**src/rtl/fft_const_rotator.sv**
```systemverilog
// Forward radix-8 twiddle rotator for a 64-point FFT stage.
// Two-stage pipeline: registered products, then combine, shift and wrap.
module fft_const_rotator #(
    parameter int INTEGER_SIZE = 6,
    parameter int FRACT_SIZE   = 12,
    parameter int NFFT         = 64,
    localparam int DATA_WIDTH  = INTEGER_SIZE + FRACT_SIZE
) (
    input  logic                         clk,
    input  logic                         rst,
    input  logic                         in_valid,
    input  logic                         frame_start,
    input  logic signed [DATA_WIDTH-1:0] in_r,
    input  logic signed [DATA_WIDTH-1:0] in_i,
    output logic signed [DATA_WIDTH-1:0] out_r,
    output logic signed [DATA_WIDTH-1:0] out_i,
    output logic                         out_valid,
    output logic                         out_last
);

    localparam int PW = 2 * DATA_WIDTH;
    localparam int SW = PW + 1;
    localparam int C_INT = $rtoi(0.70710678 * (2.0 ** FRACT_SIZE) + 0.5);
    localparam logic signed [DATA_WIDTH-1:0] ONE = DATA_WIDTH'(1 << FRACT_SIZE);
    localparam logic signed [DATA_WIDTH-1:0] CC  = DATA_WIDTH'(C_INT);
    localparam logic [5:0] LAST_IDX = 6'(NFFT - 1);

    logic        [5:0]            r_cnt;
    logic        [5:0]            w_idx;
    logic        [1:0]            w_k;
    logic signed [DATA_WIDTH-1:0] w_wr;
    logic signed [DATA_WIDTH-1:0] w_wi;

    logic signed [PW-1:0] r_p_rr;
    logic signed [PW-1:0] r_p_ii;
    logic signed [PW-1:0] r_p_ri;
    logic signed [PW-1:0] r_p_ir;
    logic                 r_s1_valid;
    logic                 r_s1_last;

    logic signed [SW-1:0] w_sum_r;
    logic signed [SW-1:0] w_sum_i;

    logic signed [DATA_WIDTH-1:0] r_out_r;
    logic signed [DATA_WIDTH-1:0] r_out_i;
    logic                         r_out_valid;
    logic                         r_out_last;

    // A qualified frame_start forces this sample onto index 0.
    always_comb begin
        w_idx = (in_valid && frame_start) ? 6'd0 : r_cnt;
        w_k   = w_idx[4] ? w_idx[3:2] : 2'd0;
        w_wr  = ONE;
        w_wi  = '0;
        case (w_k)
            2'd0: begin
                w_wr = ONE;
                w_wi = '0;
            end
            2'd1: begin
                w_wr = CC;
                w_wi = -CC;
            end
            2'd2: begin
                w_wr = '0;
                w_wi = -ONE;
            end
            default: begin
                w_wr = -CC;
                w_wi = -CC;
            end
        endcase
    end

    always_ff @(posedge clk) begin
        if (rst) begin
            r_cnt      <= '0;
            r_s1_valid <= 1'b0;
            r_s1_last  <= 1'b0;
            r_p_rr     <= '0;
            r_p_ii     <= '0;
            r_p_ri     <= '0;
            r_p_ir     <= '0;
        end else begin
            r_s1_valid <= in_valid;
            r_s1_last  <= in_valid && (w_idx == LAST_IDX);
            if (in_valid) begin
                r_cnt  <= w_idx + 6'd1;
                r_p_rr <= PW'(in_r) * PW'(w_wr);
                r_p_ii <= PW'(in_i) * PW'(w_wi);
                r_p_ri <= PW'(in_r) * PW'(w_wi);
                r_p_ir <= PW'(in_i) * PW'(w_wr);
            end
        end
    end

    // One guard bit so the combine cannot overflow before the floor shift.
    assign w_sum_r = SW'(r_p_rr) - SW'(r_p_ii);
    assign w_sum_i = SW'(r_p_ri) + SW'(r_p_ir);

    always_ff @(posedge clk) begin
        if (rst) begin
            r_out_r     <= '0;
            r_out_i     <= '0;
            r_out_valid <= 1'b0;
            r_out_last  <= 1'b0;
        end else begin
            r_out_valid <= r_s1_valid;
            r_out_last  <= r_s1_last;
            if (r_s1_valid) begin
                r_out_r <= DATA_WIDTH'(w_sum_r >>> FRACT_SIZE);
                r_out_i <= DATA_WIDTH'(w_sum_i >>> FRACT_SIZE);
            end
        end
    end

    assign out_r     = r_out_r;
    assign out_i     = r_out_i;
    assign out_valid = r_out_valid;
    assign out_last  = r_out_last;

endmodule

```
**config.mk**
```make
export PLATFORM = ihp-sg13g2
export DESIGN_NAME = fft_const_rotator
export DESIGN_NICKNAME = d
export VERILOG_FILES = /design/src/rtl/fft_const_rotator.sv
export SDC_FILE = /design/constraint.sdc
export NUM_CORES = 2
export LEC_CHECK = 0
export ABC_AREA = 1
export BUFFER_PORTS_ARGS = -buffer_cell sg13g2_buf_2
export CAP_MARGIN = 30
export CELL_PAD_IN_SITES_DETAIL_PLACEMENT = 0
export CELL_PAD_IN_SITES_GLOBAL_PLACEMENT = 2
export CORE_MARGIN = 17
export CORE_UTILIZATION = 42
export CTS_CLUSTER_SIZE = 7
export DETAILED_ROUTE_END_ITERATION = 12
export GPL_TIMING_DRIVEN = 1
export HOLD_SLACK_MARGIN = 0.1
export PLACE_DENSITY = 0.95
export RECOVER_POWER = 50
export SLEW_MARGIN = 0
export SYNTH_ARGS = -nofsm -noshare
export SYNTH_HDL_FRONTEND = slang
export SYNTH_SLANG_ARGS = --single-unit
```
**constraint.sdc**
```tcl
create_clock -name clk -period 11.43 [get_ports clk]
set_input_delay 2.8575 -clock clk [delete_from_list [all_inputs] [get_ports clk]]
set_output_delay 2.8575 -clock clk [all_outputs]
set_load 0.02 [all_outputs]
```
==> out/results.txt <==
Htree depth = 5
Outcome = finished, violations left
# fillers = 11000
#FFs+latches synth = 148
Post-route ant nets = 0
Syn. warnings = 1
Maximum VDD drop = 0.00869 V
Final hold vios = 0
Slowest CP cell = nand2_1
Metal3 Wirelength = 86.8 mm
Biggest area consumer among synthesized cells = nand2_1
Largest family of logic cells by synthesized area = simple AND/OR/NAND/NOR gates
CTS Root Cell = buf_16
Synth top area cells = nand2_1 (16%), xnor2_1 (13%), dfrbpq_1 (10%), nand3_1 (7.8%), nor2_1 (6.3%)
Post-Syn Instances = 6920
Fin. max-slew vios = 0
Register-to-register path setup slack = 6.21 ns
Most common cell after layout, fill and taps aside = nand2_1
Worst slew pin tran = 0.688 ns
Stages on the worst setup path = 31
Gpl congestion = 0.508
Worst skew pair latency = 0.29 ns
Post-CTS setup buffers = 0
Syn Area/Cell = 10.2 sq um
CP endpoint kind = flop
CTS tree = done
Cell total after placement = 7026
Switching pwr = 419 uW
Via count = 40700
Metal4 routed WL = 3.95 mm
Failing checks = fanout limit
Routed len/inst = 23.9 microns
# diodes = 0
Initial core utilization = 42.6%
Leak Pwr = 6060 nW
# Taps = 0
Largest net degree at the start of global routing = 17
Die area = 196000 sq um
Pwr Density = 26.1 nW/um^2
Routed WL = 169 mm
Simple-gate share of the synthesized area = 44.4%
Hold Path Class = flop to flop
Post-synthesis xor/xnor area fraction = 19.1%
Crit path DAT = 7.88 ns
Total gr overflow = 0
Nets = 7117
Io pins = 78
Worst EP required = 11.60 ns
P_int = 1.44 mW
CP top delay family = simple AND/OR/NAND/NOR gates
GRT Total Usage = 10.9%
Rows = 107
Crit Path Category = primary input to flop
Post-synth top area share = 15.5%
Fmax = 130 MHz
Setup TNS = 0 ns
Post-Syn Area = 70300 sq um
Clk pin slew, worst setup/hold paths = 0.02 ns
Initial antenna violation count = 0
Setup Viol. Count Final = 0
Post-synthesis compound-gate area fraction = 13.8%
Drt initial violations = 1800
CP max FO = 8
Vias/cell = 5.75
FF/Latch Area = 7250 sq um
Wire length on Metal2 = 77.7 mm
First-pass GRT wire length = 257 mm
Worst slew margin = 72.6%
Core Util, Final = 43.4%
Sink Count = 148
First-pass DRT Iterations = 5
Logic pwr share = 13.4%
Clock power share = 46.0%
Post-CTS sizing = 0
Area growth syn-to-layout = 1.86%
Crit path top cell by count = xor2_1
Clock skew = 0.0160 ns
Crit path buf inv count = 4
Die width = 443 microns
Hold-fix buffers, CTS = 0
DRC errors left = 0
Ys flop type = dfrbpq_1
Port Buffers = 77
Share of cells above drive strength 1 = 10.7%
Maxcap violations = 0
Sw Ratio = 22.4%
Final Non-Filler Cells = 7087
RSZ-0062 raised after global routing = false
Startpoint Class = primary input
Total power = 1.87 mW
Unique cell type count in the Yosys netlist = 39
Crit-path max cell delay = 0.53 ns
Via count of the first global-routing pass = 40700
TritonCTS buffer count = 49
Multiplexer share of the synthesized area = 0%
Cells on worst reg2reg path = 33
Design area = 71600 sq um
Longest Clk Path Bufs = 3
DP Area = 69400 sq um
Reg power frac = 40.6%
Max-fanout violation count = 1
Fin crit share = 67.5%
Most frequent cells in the layout = nand2_1 (1508), inv_1 (809), xnor2_1 (644)
Area of the multi-input gates = 54300 sq um
Core area = 165000 sq um
DIE HEIGHT = 443 microns
Min Clock Period, post-route = 7.71 ns
Dpl hpwl = 150 mm
Sequential-to-total area share from yosys stat = 10.3%
Hold Path Stages = 1
## worst paths after layout
| check | start | end |
|---|---|---|
| max | in_valid | r_p_rr[28] |
| max reg2reg | r_cnt[3] | r_p_ir[23] |
| min | r_s1_last | out_last |
| min reg2reg | r_s1_last | out_last |
## cells by family after synthesis
family	Yosys count
buffers and inverters	1139
flip-flops	148
AO/OA/AOI/OAI	986
XOR/XNOR	924
AND/OR/NAND/NOR	3722
other	1
## synth_stat cells (86+ instances only)
library cell / instances
nor2_2: 141
buf_1: 104
o21ai_1: 268
nand3_1: 603
nand2_2: 355
a22oi_1: 119
xor2_1: 280
and2_1: 86
nand2b_1: 165
nand2_1: 1504
nor2b_1: 132
a21oi_1: 475
xnor2_1: 644
nor2_1: 606
dfrbpq_1: 148
inv_1: 796
## sequential cells by signal, summed over array words and instances (netlist names), 6 cells and up
signal and count:
out_i 18, r_cnt 6, r_p_ir 25, r_p_ri 26, out_r 18, r_p_ii 26, r_p_rr 25
## power groups by stage
stage | clock network (mW) | registers [mW] | logic (mW)
after floorplan | 0 | 0.759 | 0.183
after global placement | 0 | 0.763 | 0.248
after CTS | 0.860 | 0.759 | 0.252
final | 0.861 | 0.759 | 0.251
after detailed placement | 0 | 0.763 | 0.250
after global routing | 0.886 | 0.761 | 0.279
## stage by stage
stage | worst slack (ns) | hold WS (ns)
after floorplan | 5.49 | 0.245
after global placement | 4.14 | 0.267
after detailed placement | 4.06 | 0.268
after CTS | 4.36 | 0.280
after global routing | 3.24 | 0.290
final | 3.72 | 0.272
## metal layers
| layer | track usage (%) | vias up | share of wire (%) |
|---|---|---|---|
| Metal2 | 22.2 | 18200 | 46 |
| Metal3 | 21.0 | 624 | 51 |
| Metal5 | 0.126 | - | 0.41 |
| Metal1 | - | 21900 | - |
| Metal4 | 0.177 | 20 | 2.3 |
## cell type report
cell class / instances / area share [%]
multi-input cells: 5632 / 75.8
flip-flops and latches: 148 / 10.1
inverters: 872 / 6.98
clock buffers: 49 / 3.10
repair buffers: 226 / 2.38
tie cells: 148 / 1.50
clock inverters: 12 / 0.0912
No activity file was read; power rests on OpenSTA's default activity.
